File: config.mk
export PLATFORM = ihp-sg13g2
export DESIGN_NAME = uart_rx
export DESIGN_NICKNAME = d
export VERILOG_FILES = /design/src/rtl/uart_rx.sv
export SDC_FILE = /design/constraint.sdc
export NUM_CORES = 1
export LEC_CHECK = 0
export BUFFER_PORTS_ARGS = -buffer_cell sg13g2_buf_2
export CORE_MARGIN = 20
export CORE_UTILIZATION = 30
export CTS_CLUSTER_SIZE = 8
export DETAILED_ROUTE_END_ITERATION = 8
export GPL_ROUTABILITY_DRIVEN = 0
export PLACE_DENSITY = 0.51
export SLEW_MARGIN = 30
export SYNTH_ARGS = -nofsm -noshare
export SYNTH_HDL_FRONTEND = slang
export SYNTH_SLANG_ARGS = --single-unit
File: constraint.sdc
create_clock -name clk -period 5.05 [get_ports clk]
set_input_delay 0.505 -clock clk [delete_from_list [all_inputs] [get_ports clk]]
set_output_delay 0.505 -clock clk [all_outputs]
set_load 0.005 [all_outputs]
File: src/rtl/uart_rx.sv
// UART receiver: 8 data bits, mandatory parity, one or two stop bits,
// with a small read-only register window for data and sticky status flags.
module uart_rx (
    input  logic        clk,
    input  logic        reset,
    input  logic        Rx_in,
    input  logic [13:0] baud_divisor,
    input  logic        Rx_en,
    input  logic        Two_stop,
    input  logic        Odd_parity,
    input  logic [31:0] addr,
    input  logic        rd_en,
    output logic [31:0] rdata,
    output logic        rx_valid
);

    typedef enum logic [2:0] {
        IDLE, START, DATA, PARITY, STOP1, STOP2
    } state_t;

    state_t      state_q;
    logic [13:0] cnt_q;
    logic [2:0]  idx_q;
    logic [7:0]  shift_q;
    logic        perr_q;
    logic        ferr_q;

    logic        rx_s1_q, rx_s2_q, rx_prev_q;
    logic [7:0]  data_q,     data_d;
    logic        rx_valid_q, rx_valid_d;
    logic        parity_err_q, parity_err_d;
    logic        frame_err_q,  frame_err_d;
    logic        overrun_q,    overrun_d;
    logic [31:0] rdata_q,    rdata_d;

    logic [13:0] div_eff;
    logic [13:0] half_cnt;
    logic        tick;
    logic        fall;
    logic        complete;
    logic        ferr_now;
    logic        data_rd;
    logic        stat_rd;
    logic        unused_addr;

    assign div_eff     = (baud_divisor < 14'd2) ? 14'd2 : baud_divisor;
    assign half_cnt    = div_eff >> 1;
    assign tick        = (cnt_q == div_eff - 14'd1);
    assign fall        = rx_prev_q & ~rx_s2_q;
    assign complete    = Rx_en & tick &
                         (((state_q == STOP1) & ~Two_stop) | (state_q == STOP2));
    // A low line on either stop bit marks the frame; STOP1's result is carried in ferr_q.
    assign ferr_now    = ((state_q == STOP2) & ferr_q) | ~rx_s2_q;
    assign data_rd     = rd_en & (addr[3:2] == 2'd0);
    assign stat_rd     = rd_en & (addr[3:2] == 2'd1);
    assign unused_addr = ^{addr[31:4], addr[1:0]};

    always_ff @(posedge clk or posedge reset) begin
        if (reset) begin
            rx_s1_q   <= 1'b1;
            rx_s2_q   <= 1'b1;
            rx_prev_q <= 1'b1;
        end else begin
            rx_s1_q   <= Rx_in;
            rx_s2_q   <= rx_s1_q;
            rx_prev_q <= rx_s2_q;
        end
    end

    always_ff @(posedge clk or posedge reset) begin
        if (reset) begin
            state_q <= IDLE;
            cnt_q   <= '0;
            idx_q   <= '0;
            shift_q <= '0;
            perr_q  <= 1'b0;
            ferr_q  <= 1'b0;
        end else if (!Rx_en) begin
            state_q <= IDLE;
            cnt_q   <= '0;
        end else begin
            case (state_q)
                IDLE: begin
                    if (fall) begin
                        state_q <= START;
                        cnt_q   <= '0;
                    end
                end
                START: begin
                    if (cnt_q == half_cnt) begin
                        cnt_q <= '0;
                        if (!rx_s2_q) begin
                            state_q <= DATA;
                            idx_q   <= '0;
                            perr_q  <= 1'b0;
                            ferr_q  <= 1'b0;
                        end else begin
                            state_q <= IDLE;
                        end
                    end else begin
                        cnt_q <= cnt_q + 14'd1;
                    end
                end
                DATA: begin
                    if (tick) begin
                        cnt_q   <= '0;
                        shift_q <= {rx_s2_q, shift_q[7:1]};
                        idx_q   <= idx_q + 3'd1;
                        if (idx_q == 3'd7) state_q <= PARITY;
                    end else begin
                        cnt_q <= cnt_q + 14'd1;
                    end
                end
                PARITY: begin
                    if (tick) begin
                        cnt_q   <= '0;
                        perr_q  <= ((^shift_q) ^ rx_s2_q) != Odd_parity;
                        state_q <= STOP1;
                    end else begin
                        cnt_q <= cnt_q + 14'd1;
                    end
                end
                STOP1: begin
                    if (tick) begin
                        cnt_q   <= '0;
                        ferr_q  <= ~rx_s2_q;
                        state_q <= Two_stop ? STOP2 : IDLE;
                    end else begin
                        cnt_q <= cnt_q + 14'd1;
                    end
                end
                STOP2: begin
                    if (tick) begin
                        cnt_q   <= '0;
                        state_q <= IDLE;
                    end else begin
                        cnt_q <= cnt_q + 14'd1;
                    end
                end
                default: state_q <= IDLE;
            endcase
        end
    end

    always_comb begin
        data_d       = data_q;
        rx_valid_d   = rx_valid_q;
        parity_err_d = parity_err_q;
        frame_err_d  = frame_err_q;
        overrun_d    = overrun_q;
        rdata_d      = rdata_q;

        if (rd_en) begin
            case (addr[3:2])
                2'd0:    rdata_d = {24'b0, data_q};
                2'd1:    rdata_d = {28'b0, overrun_q, frame_err_q, parity_err_q, rx_valid_q};
                default: rdata_d = '0;
            endcase
        end
        if (data_rd) rx_valid_d = 1'b0;
        if (stat_rd) begin
            parity_err_d = 1'b0;
            frame_err_d  = 1'b0;
            overrun_d    = 1'b0;
        end
        // Completion is applied last so a same-cycle frame beats the read's clears.
        if (complete) begin
            data_d     = shift_q;
            rx_valid_d = 1'b1;
            if (perr_q)               parity_err_d = 1'b1;
            if (ferr_now)             frame_err_d  = 1'b1;
            if (rx_valid_q && !data_rd) overrun_d  = 1'b1;
        end
    end

    always_ff @(posedge clk or posedge reset) begin
        if (reset) begin
            data_q       <= '0;
            rx_valid_q   <= 1'b0;
            parity_err_q <= 1'b0;
            frame_err_q  <= 1'b0;
            overrun_q    <= 1'b0;
            rdata_q      <= '0;
        end else begin
            data_q       <= data_d;
            rx_valid_q   <= rx_valid_d;
            parity_err_q <= parity_err_d;
            frame_err_q  <= frame_err_d;
            overrun_q    <= overrun_d;
            rdata_q      <= rdata_d;
        end
    end

    assign rdata    = rdata_q;
    assign rx_valid = rx_valid_q;

endmodule

Yosys cells after proc, flatten, opt, wreduce, memory -nomap -nowiden
Index checks and enable logic that the tools add are counted.
{"block": "classes", "n_reduce_logical": 16, "magnitude_cmp": 1, "add_sub_neg": 3, "n_eq_ne": 23, "n_bitwise": 12, "mux": 39}
{"op": "14-bit 2-to-1 mux", "count": 5}
{"op": "14-bit one-hot mux with 3 select lines", "count": 1}
{"op": "3-bit 2-to-1 mux", "count": 12}
{"op": "3-bit inequality test (second input constant)", "count": 7}
{"op": "3-bit one-hot mux with 6 select lines", "count": 1}
{"op": "8-bit one-hot mux with 2 select lines", "count": 1}
{"op": "1-bit 2-to-1 mux", "count": 15}
{"op": "5-bit AND reduction", "count": 3}
{"op": "14-bit by 1-bit adder with 14-bit output (second input constant)", "count": 1}
{"op": "14-bit by 13-bit equality test with 1-bit output", "count": 1}
{"op": "14-bit equality test", "count": 1}
{"op": "14-bit by 2-bit less-than comparator with 1-bit output (second input constant)", "count": 1}
{"op": "14-bit by 1-bit subtractor with 14-bit output (second input constant)", "count": 1}
{"op": "2-bit inequality test (second input constant)", "count": 5}
{"op": "3-bit equality test (second input constant)", "count": 3}
{"op": "2-bit nonzero test", "count": 4}
{"op": "8-bit parity", "count": 1}
{"op": "1-bit bitwise AND", "count": 7}
{"op": "7-bit AND reduction", "count": 1}
{"op": "3-bit by 2-bit equality test with 1-bit output (second input constant)", "count": 2}
{"op": "3-bit one-hot mux with 2 select lines", "count": 1}
{"op": "4-bit by 2-bit inequality test with 1-bit output (second input constant)", "count": 1}
{"op": "1-bit one-hot mux with 2 select lines", "count": 2}
{"op": "4-bit OR reduction", "count": 1}
{"op": "14 further kinds", "count": 16}
{"block": "word_totals", "wordCells": 109, "ff_bits": 77, "in_bits": 53}

Logic depth before layout (Yosys ltp)
Gate-level depths: netlist (run 1).
{"block": "depth", "depth_word": 7, "ltp_mapped": 12}

Worst setup path after synthesis (run 1)
OpenSTA, ideal clock, no wires.
{"block": "synth_path", "kind": "input -> register", "from": "in baud_divisor[7]", "to": "reg data_q[2]", "arrival_ns": 2.089, "slack_ns": 2.839, "t_required_ns": 4.928, "stages": 11, "n_path_buf": 4, "path_cell_list": "buf_8 > or4_1 > buf_4 > nor4_2 > and4_1 > a21oi_1 > a221oi_1 > and4_1 > buf_1 > buf_2 > mux2_1"}
{"block": "synth_via", "elab_chain_cells": 6}
{"item": "start: declaration", "line_no": "7", "text": "input logic [13:0] baud_divisor,"}
{"item": "14-bit by 2-bit less-than comparator with 1-bit output", "line_no": "46", "text": "assign div_eff = (baud_divisor < 14'd2) ? 14'd2 : baud_divisor;"}
{"item": "14-bit 2-to-1 mux *", "line_no": "46"}
{"item": "14-bit by 1-bit subtractor with 14-bit output *", "line_no": "48", "text": "assign tick = (cnt_q == div_eff - 14'd1);"}
{"item": "14-bit equality test *", "line_no": "48"}
{"item": "1-bit bitwise AND * (2 in a row)", "line_no": "50", "text": "assign complete = Rx_en & tick &"}
{"item": "end signal: assignment", "line_no": "185", "text": "data_q <= data_d;"}
{"item": "end: declaration", "line_no": "29", "text": "logic [7:0] data_q, data_d;"}
Mark *: on every way between the ends. The rest lies on a longest branch, timed or not.
A chain may end at the register's enable or synchronous reset.

Final worst setup path (run 1)
{"block": "layout_path", "from": "in baud_divisor[1]", "to": "reg cnt_q[10]"}
{"block": "layout_via", "elab_chain_cells": 7}
{"item": "14-bit by 2-bit less-than comparator with 1-bit output", "line_no": "46"}
{"item": "14-bit 2-to-1 mux *", "line_no": "46"}
{"item": "14-bit by 1-bit subtractor with 14-bit output", "line_no": "48"}
{"item": "14-bit equality test", "line_no": "48"}
{"item": "14-bit 2-to-1 mux"}
{"item": "14-bit one-hot mux with 3 select lines *", "line_no": "82", "text": "case (state_q)"}
{"item": "14-bit 2-to-1 mux *", "line_no": "78", "text": "end else if (!Rx_en) begin"}
{"item": "end signal: assignment", "line_no": "120", "text": "cnt_q <= cnt_q + 14'd1;"}
{"item": "end signal: assignment", "line_no": "129", "text": "cnt_q <= cnt_q + 14'd1;"}
{"item": "end signal: assignment", "line_no": "137", "text": "cnt_q <= cnt_q + 14'd1;"}
{"item": "end: declaration", "line_no": "22", "text": "logic [13:0] cnt_q;"}
Marked as above.

==> results of run 1 <==
[registers in the layout, summed over array words and instances (netlist names)]
register,count
cnt_q,14
data_q,8
ferr_q,1
frame_err_q,1
idx_q,3
overrun_q,1
parity_err_q,1
perr_q,1
rdata,8
rx_prev_q,1
rx_s1_q,1
rx_s2_q,1
rx_valid,1
shift_q,8
state_q,3
[stage by stage]
stage | hold WS, ns | util [%] | power [mW] | instances | instance area, sq um
6_report | 0.193 | 32.2 | 0.883 | 451 | 6800
5_1_grt | 0.201 | 32.2 | 0.914 | 451 | 6800
4_1_cts | 0.195 | 32.2 | 0.890 | 451 | 6800
3_5_place_dp | 0.185 | 31.1 | 0.653 | 439 | 6570
3_3_place_gp | 0.184 | 31.1 | 0.652 | 439 | 6570
2_1_floorplan | 0.184 | - | 0.641 | 452 | 6700
[logic make-up (layout without fill, tap and decap cells)]
| logic type | Yosys count | in the layout | synth area share [%] |
|---|---|---|---|
| AND/OR/NAND/NOR | 171 | 171 | 25.7 |
| buffers and inverters | 82 | 81 | 9.92 |
| AO/OA/AOI/OAI | 54 | 54 | 8.17 |
| flip-flops | 53 | 53 | 39.8 |
| XOR/XNOR | 47 | 47 | 10.5 |
| multiplexers | 21 | 21 | 5.84 |
| other | 1 | 24 | 0.111 |
[synthesized netlist by cell type, drive strengths merged (3+ instances only)]
cell type / instances / area, sq um
a21o: 5 / 63.5
a21oi: 18 / 169
a22oi: 5 / 54.2
and2: 10 / 90.7
and3: 3 / 38.1
and4: 6 / 87.1
buf: 64 / 550
dfrbpq: 53 / 2600
inv: 18 / 98.0
mux2: 21 / 381
nand2: 19 / 138
nand2b: 13 / 118
nand3: 28 / 254
nand3b: 4 / 50.8
nand4: 8 / 87.1
nor2: 30 / 218
nor2b: 8 / 72.6
nor3: 12 / 123
nor4: 11 / 152
o21ai: 24 / 218
or3: 8 / 102
or4: 9 / 131
xnor2: 30 / 435
xor2: 17 / 247
[metal layers]
metal	vias to the layer above	global-route usage [%]	share of wire (%)
Metal1	1502	-	-
Metal2	1251	10.8	50
Metal3	30	7.92	49
Metal4	0	0	0.86
Metal5	-	0	0
[power groups by stage]
stage / Combinational [mW] / Clock, mW / Sequential, mW
after CTS: 0.0695 / 0.242 / 0.578
after global placement: 0.0684 / 0 / 0.584
after floorplan: 0.0606 / 0 / 0.580
after detailed placement: 0.0694 / 0 / 0.584
after global routing: 0.0796 / 0.256 / 0.579
final: 0.0703 / 0.234 / 0.578
[critical path: cells and delay by family]
kind / cells / cell delay, ns
AO/OA/AOI/OAI: 2 / 0.72
AND/OR/NAND/NOR: 6 / 1.01
buffers and inverters: 3 / 0.42
[cell type report]
cell class                 count  area (sq um)  area share (%)
multi-input combinational    293          3280            48.2
sequential                    53          2600            38.2
timing repair buffer          51           426            6.27
clock buffer                   9           212            3.12
tie                           24           174            2.56
inverter                      18          98.0            1.44
clock inverter                 3          16.3           0.240
[worst max path at each step]
stage | end | slack (ns) | cells after the start
after detailed placement | cnt_q[9] | 2.27 | 11
final | cnt_q[10] | 2.44 | 11
after global routing | cnt_q[12] | 2.27 | 11
after CTS | cnt_q[9] | 2.46 | 11
after floorplan | data_q[2] | 2.84 | 11
after global placement | cnt_q[8] | 2.28 | 11
==> impl_results.md, run 1 <==
* Status: finished clean
* CP Cell Sequence: buf_2 > buf_1 > or3_1 > nor3_2 > and3_1 > nand3b_1 > a221oi_1 > nand4_1 > a22oi_1 > buf_1 > nor2_1
* Routed Wire Length at 11,700 microns
* Hold_sp: rx_s1_q
* Ports at 86
* R2r startpoint: cnt_q[12]
* Most common cell after layout, fill and taps aside: dfrbpq_1
* Total CTS buffers at 9
* Clk slew on worst S/H paths at 0.03 ns
* Die height at 188 microns
* R2r setup slk at 3.03 ns
* P_int at 0.733 mW
* Fin nets at 503
* Dpl hpwl at 9360 microns
* Synthesized area per cell at 15.2 sq um
* Via Count at 2,783
* # diodes at 0
* CTS tree: built
* Metal3 wire length at 5730 microns
* Area growth, synth to finish at 4.17%
* Insertion delay to the later sink of the worst-skew pair at 0.17 ns
* Sink Count at 53
* Crit path max fanout at 8
* Pre-CTS WS at 2.27 ns
* TNS Setup at 0 ns
* Worst min path class: reg -> reg
* Final worst slack at 2.44 ns
* WHS Endpoint: rx_s2_q
* Worst vdd ir at 0.760 mV
* Post-CTS resize count at 0
* # port buffers at 31
* Starting Density at 30.9%
* R2R depth at 8
* ANT nets after route at 0
* Critical path's slowest cell: a221oi_1
* Pin count of the biggest net entering global routing at 9
* Final worst-path cycle share at 51.6%
* Number of hold violations in the final report at 0
* Most frequent cells in the layout: 53 x dfrbpq_1, 31 x buf_2, 30 x nor2_1, 30 x xnor2_1, 28 x nand3_1
* Setup bufs post-CTS at 0
* Tot GR Track Use at 4.61%
* H-tree levels at 3
* Arrival @ worst endpoint at 2.66 ns
* Core Area at 21,100 sq um
* Cell Pwr Density at 130 nW/um^2
* Setup crit end kind: flop
* Distinct cells, synth at 33
* Vias in the first global route at 2,948
* CP Launch Type: input pin
* Hold depth at 0
* Final Skew at 0.00343 ns
* Slew at the pin with the worst max-slew slack at 0.428 ns
* CTS Buffer Depth at 2
* Wire per inst at 25.9 microns
* DRC viols at 0
* Fill cells at 1,416
* First-pass DRT Iterations at 4
* Worst rel slew slack at 82.9%
* Mapped Cells at 429
* CP max stage delay at 0.40 ns
* Vias per std cell at 6.17
* Max_cap viols at 0
* Switch Pwr at 0.149 mW
* Initial DRC Count at 111
* Metal4 wire len at 101 microns
* CP Data Required Time at 5.10 ns
* Main synth FF type: dfrbpq_1
* Share of layout cells above drive strength 1 at 10.2%
* Crit path from: baud_divisor[1]
* # setup viols final at 0
* Flop and latch count out of synthesis at 53
* Num rows at 38
* First-pass GRT wire length at 19,100 microns
* Fmax achieved at 0.384 GHz
* Metal2 wire length at 5850 microns
* CTS Hold Bufs at 0
* Synth warn at 1
* Kind of critical path: in -> reg
* Clk root buf: buf_8
* Initial antenna violation count at 0
* N_taps at 0
* Die width at 188 microns
* Die ar. at 35,200 sq um
* Reg2reg end: cnt_q[10]
* Clock network power share at 26.5%
* Post-Synthesis Cell Area at 6530 sq um
* Final Max Tran Viols at 0
* GRT Residual Overflow at 0
* Switch share at 16.9%
* Max-fanout violation count at 0
* Unrepaired setup endpoints after global routing: false
* Critical path's most frequent cell: buf_1
* Seq pwr share at 65.5%
* Sequential share of the synthesized area at 39.8%
* Pleak at 911 nW
* Fin crit period at 2.61 ns
* Gate power share at 8.0%
Note: power is estimated with default switching activity, not from simulation.
==> inputs of run 2 (changes only) <==
PLACE_DENSITY = 0.52   (was 0.51)
clock period = 2.1 ns   (was 5.05 ns; I/O delays follow)
==> impl_results.md, run 2 (synthesized netlist as in run 1, its figures left out) <==
* Via Count at 2,821
* Die height at 188 microns
* Final worst-path cycle share at 91.9%
* Top reg by flops: cnt_q
* # port buffers at 31
* Tot Pwr at 2.12 mW
* R2r setup slk at 0.38 ns
* Fin crit period at 1.93 ns
* Vias per std cell at 6.00
* Number of hold violations in the final report at 0
* TNS Setup at 0 ns
* Initial antenna violation count at 0
* Status: finished clean
* H-tree levels at 3
* Clk root buf: buf_8
* DRC viols at 0
* Metal4 wire len at 91 microns
* Max_cap viols at 0
* Final instance area at 6970 sq um
* Final Max Tran Viols at 0
* CTS Hold Bufs at 0
* Pre-CTS WS at -0.00232 ns
* Tot GR Track Use at 4.52%
* Insertion delay to the later sink of the worst-skew pair at 0.17 ns
* Pleak at 907 nW
* Final worst slack at 0.170 ns
* Share of layout cells above drive strength 1 at 10.9%
* Initial DRC Count at 149
* Die width at 188 microns
* Most frequent cells in the layout: 53 x dfrbpq_1, 34 x buf_2, 34 x buf_1
* First-pass GRT wire length at 18,900 microns
* Clk slew on worst S/H paths at 0.03 ns
* Cell Pwr Density at 305 nW/um^2
* N_taps at 0
* Final Skew at 0.00395 ns
* CP Data Required Time at 2.16 ns
* Core Area at 21,100 sq um
* Metal3 wire length at 5660 microns
* Max FFs per register at 14
* Sink Count at 53
* Starting Density at 30.9%
* Unrepaired setup endpoints after global routing: false
* Arrival @ worst endpoint at 1.98 ns
* Ports at 86
* # diodes at 0
* Worst vdd ir at 2.30 mV
* Routed Wire Length at 11,500 microns
* # placed instances at 458
* Dpl hpwl at 9350 microns
* CTS tree: built
* Slew at the pin with the worst max-slew slack at 0.277 ns
* GRT Residual Overflow at 0
* Pin count of the biggest net entering global routing at 9
* Crit path max fanout at 8
* Kind of critical path: in -> reg
* Placed cell area at 6740 sq um
* Fmax achieved at 0.518 GHz
* Num rows at 38
* Final hold slack at 0.147 ns
* Total CTS buffers at 9
* Final Core Density at 33.0%
* Worst min path class: in -> reg
* Post-CTS resize count at 0
* Area growth, synth to finish at 6.73%
* Fin nets at 522
* # setup viols final at 0
* Metal2 wire length at 5750 microns
* Max-fanout violation count at 0
* Most common cell after layout, fill and taps aside: dfrbpq_1
* Fill cells at 1,408
* Setup crit end kind: flop
* ANT nets after route at 0
* Finished Layout Cells at 470
* First-pass DRT Iterations at 4
* Setup bufs post-CTS at 0
* Vias in the first global route at 2,939
* Die ar. at 35,200 sq um
* CP Launch Type: input pin
* CTS Buffer Depth at 2
* Wire per inst at 24.5 microns
* Worst rel slew slack at 88.9%
[run 2: cell count changes in the layout (fill, tap and decap cells not counted), sizes merged]
cell	delta
buf	+19
[run 2: final cells by class]
type	instances	area, sq um	share of cell area (%)
Sequential cell	53	2600	37.3
Multi-Input combinational cell	293	3280	47.0
Timing Repair Buffer	70	593	8.52
Clock buffer	9	212	3.05
Clock inverter	3	16.3	0.234
Inverter	18	98.0	1.41
Tie cell	24	174	2.50
[run 2: metal layers]
layer | part of all wire [%] | track usage (%) | up-vias
Metal2 | 50 | 10.4 | 1262
Metal4 | 0.79 | 0 | 0
Metal5 | 0 | 0 | -
Metal3 | 49 | 7.92 | 27
Metal1 | - | - | 1532
[run 2: final timing paths]
| check | from | to | cells after the start |
|---|---|---|---|
| max in group asynchronous | reset | cnt_q[1] | 4 |
| worst max register to register | cnt_q[12] | idx_q[2] | 10 |
| min in group asynchronous | reset | data_q[6] | 2 |
| worst min register to register | rx_s1_q | rx_s2_q | 0 |
| worst min-delay path | Rx_in | rx_s1_q | 2 |
| worst max-delay path | baud_divisor[9] | idx_q[2] | 12 |
[run 2: critical path, cell delays in order]
cell and delay, ns:
buf_2 0.08, or4_1 0.28, nor4_2 0.23, and4_1 0.19, a21oi_1 0.04, a221oi_1 0.15
buf_1 0.18, nand3_1 0.11, buf_4 0.11, buf_1 0.13, or4_1 0.22, nand3_1 0.05
[run 2: report_power, final]
part | total [mW] | switching [mW] | internal (mW)
registers | 1.39 | 0.0143 | 1.38
clock network | 0.561 | 0.240 | 0.320
logic | 0.172 | 0.104 | 0.0680
total | 2.12 | 0.358 | 1.77
==> inputs of run 3 (changes only) <==
ABC_AREA = 1   (was default)
PLACE_DENSITY = 0.53   (was 0.52)
==> impl_results.md, run 3 <==
* N_taps at 0
* Max-fanout violation count at 0
* Fin crit period at 2.04 ns
* Cell taking the most area after synthesis: dfrbpq_1
* Synth warn at 1
* CP max stage delay at 0.15 ns
* Critical path's most frequent cell: buf_1
* Vias per std cell at 5.33
* H-tree levels at 3
* Initial antenna violation count at 0
* # setup viols final at 0
* Sink Count at 53
* CTS Hold Bufs at 0
* CP Cell Sequence: buf_2 > nor2_2 > buf_1 > buf_1 > buf_1 > buf_1 > buf_1 > buf_1 > buf_1 > buf_1 > buf_1 > nand4_1 > nand2_1 > nand2_1 > xnor2_1 > nor2_1 > nand3_1 > buf_4 > nor2_2 > nand2_2 > buf_8 > buf_4 > o21ai_1
* Tot Pwr at 2.43 mW
* Die ar. at 32,400 sq um
* Worst vdd ir at 6.92 mV
* First-pass GRT wire length at 18,300 microns
* Most frequent cell after synthesis: nand2_1
* Hold depth at 2
* Switch share at 21.8%
* Slew at the pin with the worst max-slew slack at 0.238 ns
* Clk slew on worst S/H paths at 0.03 ns
* Final Max Tran Viols at 0
* Metal3 wire length at 5180 microns
* Pleak at 772 nW
* # diodes at 0
* Core Area at 19,000 sq um
* Reg2reg end: cnt_q[13]
* Final worst slack at 0.0649 ns
* Crit path from: baud_divisor[10]
* Final Skew at 0.00441 ns
* Area growth, synth to finish at 17.1%
* CP Launch Type: input pin
* Max FFs per register at 14
* Most common cell after layout, fill and taps aside: nand2_1
* Ports at 86
* Fin nets at 596
* Sequential share of the synthesized area at 44.1%
* CP Data Required Time at 2.15 ns
* Share of layout cells above drive strength 1 at 13.1%
* Tot GR Track Use at 4.73%
* Cell Pwr Density at 352 nW/um^2
* Die width at 180 microns
* Metal2 wire length at 5940 microns
* Gate power share at 16.2%
* Final Core Density at 36.3%
* Synthesized area per cell at 13.1 sq um
* Clock network power share at 23.4%
* Top reg by flops: cnt_q
* Total CTS buffers at 9
* Max_cap viols at 0
* Arrival @ worst endpoint at 2.08 ns
* Number of hold violations in the final report at 0
* WHS Endpoint: rx_s1_q
* DRC viols at 0
* Setup crit end kind: flop
* R2r setup slk at 0.34 ns
* Initial DRC Count at 136
* Num rows at 36
* Fmax achieved at 0.491 GHz
* Die height at 180 microns
* Pin count of the biggest net entering global routing at 9
* Commonest cells in the synthesized netlist: 114 x nand2_1, 62 x inv_1, 53 x dfrbpq_1, 34 x o21ai_1, 31 x nand3_1
* Distinct cells, synth at 25
* Insertion delay to the later sink of the worst-skew pair at 0.18 ns
* First-pass DRT Iterations at 4
* Kind of critical path: in -> reg
* Flop and latch count out of synthesis at 53
* Via Count at 2,901
* Metal4 wire len at 168 microns
* P_int at 1.90 mW
* Hold_sp: Rx_in
* CTS tree: built
* Most frequent cells in the layout: 107 x nand2_1, 65 x inv_1, 53 x dfrbpq_1
* Crit path max fanout at 8
* Post-Synthesis Cell Area at 5880 sq um
* # port buffers at 31
* Vias in the first global route at 3,073
* Clk root buf: buf_8
* R2r startpoint: cnt_q[2]
* Critical path's slowest cell: nand4_1
* Switch Pwr at 0.528 mW
* Largest cells by area after synthesis: dfrbpq_1 44%, nand2_1 14%, xnor2_1 6.4%
* Yosys top cell area share at 44.1%
* Starting Density at 31.0%
* Pre-CTS WS at -0.0443 ns
* Main synth FF type: dfrbpq_1
* Seq pwr share at 60.4%
* CTS Buffer Depth at 2
* ANT nets after route at 0
* Wire per inst at 20.8 microns
* Dpl hpwl at 9080 microns
* Worst min path class: in -> reg
* GRT Residual Overflow at 0
* Routed Wire Length at 11,300 microns
* R2R depth at 13
* Status: finished clean
* Mapped Cells at 448
* Worst rel slew slack at 90.5%
* Final worst-path cycle share at 96.9%
[run 3: cell types whose count changed in the layout (fill, tap and decap cells not counted), moves of 8 or more]
cell     previous run  this run
nand2_1            19       107
inv_1              21        65
mux2_1             21         0
buf_1              34        49
xor2_1             17         2
a21oi_1            17        27
and2_1             10         0
o21ai_1            24        34
nand2_2             0         9
or4_1               9         0
nor2_1             30        22
nor2_2              0         8
nor2b_1             8         0
or3_1               8         0
[run 3: what timing repair did]
action	in CTS	in global routing
setup buffers	0	13
hold endpoints to repair	0	0
gates resized for setup	0	14
setup endpoints to repair	0	26
[run 3: logic make-up after synthesis]
kind of cell / synth area share [%]
buffers and inverters: 9.53
xor gates and xnor gates: 6.91
other: 0.123
and+or+nand+nor: 27.8
AOI/OAI and AO/OA: 11.5
DFF: 44.1
[run 3: power by group through the flow]
stage                     sequential [mW]  combinational [mW]  clock, mW
final                                1.47               0.393      0.568
after CTS                            1.47               0.382      0.590
after detailed placement             1.48               0.379          0
after global placement               1.48               0.373          0
after global routing                 1.47               0.442      0.621
after floorplan                      1.47               0.268          0
[run 3: metrics by stage]
| step | TNS [ns] | hold slack (ns) | cell area, sq um | std cells |
|---|---|---|---|---|
| 2_1_floorplan | 0 | 0.184 | 6050 | 471 |
| 3_3_place_gp | -0.366 | 0.185 | 6510 | 519 |
| 3_5_place_dp | -0.370 | 0.187 | 6510 | 519 |
| 4_1_cts | 0 | 0.126 | 6740 | 531 |
| 5_1_grt | -0.994 | 0.117 | 6890 | 544 |
| 6_report | 0 | 0.137 | 6890 | 544 |
[run 3: area by class of cell]
| type | count | area [sq um] |
|---|---|---|
| fillers | 1280 | 12100 |
| multi-input cells | 303 | 2770 |
| flip-flops and latches | 53 | 2600 |
| repair buffers | 90 | 789 |
| inverters | 62 | 337 |
| clock buffers | 9 | 212 |
| tie cells | 24 | 174 |
| clock inverters | 3 | 16.3 |
[run 3: worst max-delay path: cells and delay by family]
kind	cells	cell delay [ns]
buffers and inverters	13	1.02
XOR/XNOR	1	0.10
AO/OA/AOI/OAI	1	0.08
AND/OR/NAND/NOR	8	0.66
[run 3: routing by layer]
metal   global-route usage [%]  share of wire, %  vias to the layer above
Metal1                       -                 -                     1620
Metal2                    11.4                53                     1245
Metal3                    7.92                46                       36
Metal4                       0               1.5                        0
Metal5                       0                 0                        -
[run 3: worst max-delay path by stage]
stage,to,cells after the start
after CTS,overrun_q,22
after detailed placement,data_q[1],23
final,overrun_q,23
after floorplan,shift_q[7],19
after global placement,data_q[0],23
after global routing,data_q[7],23
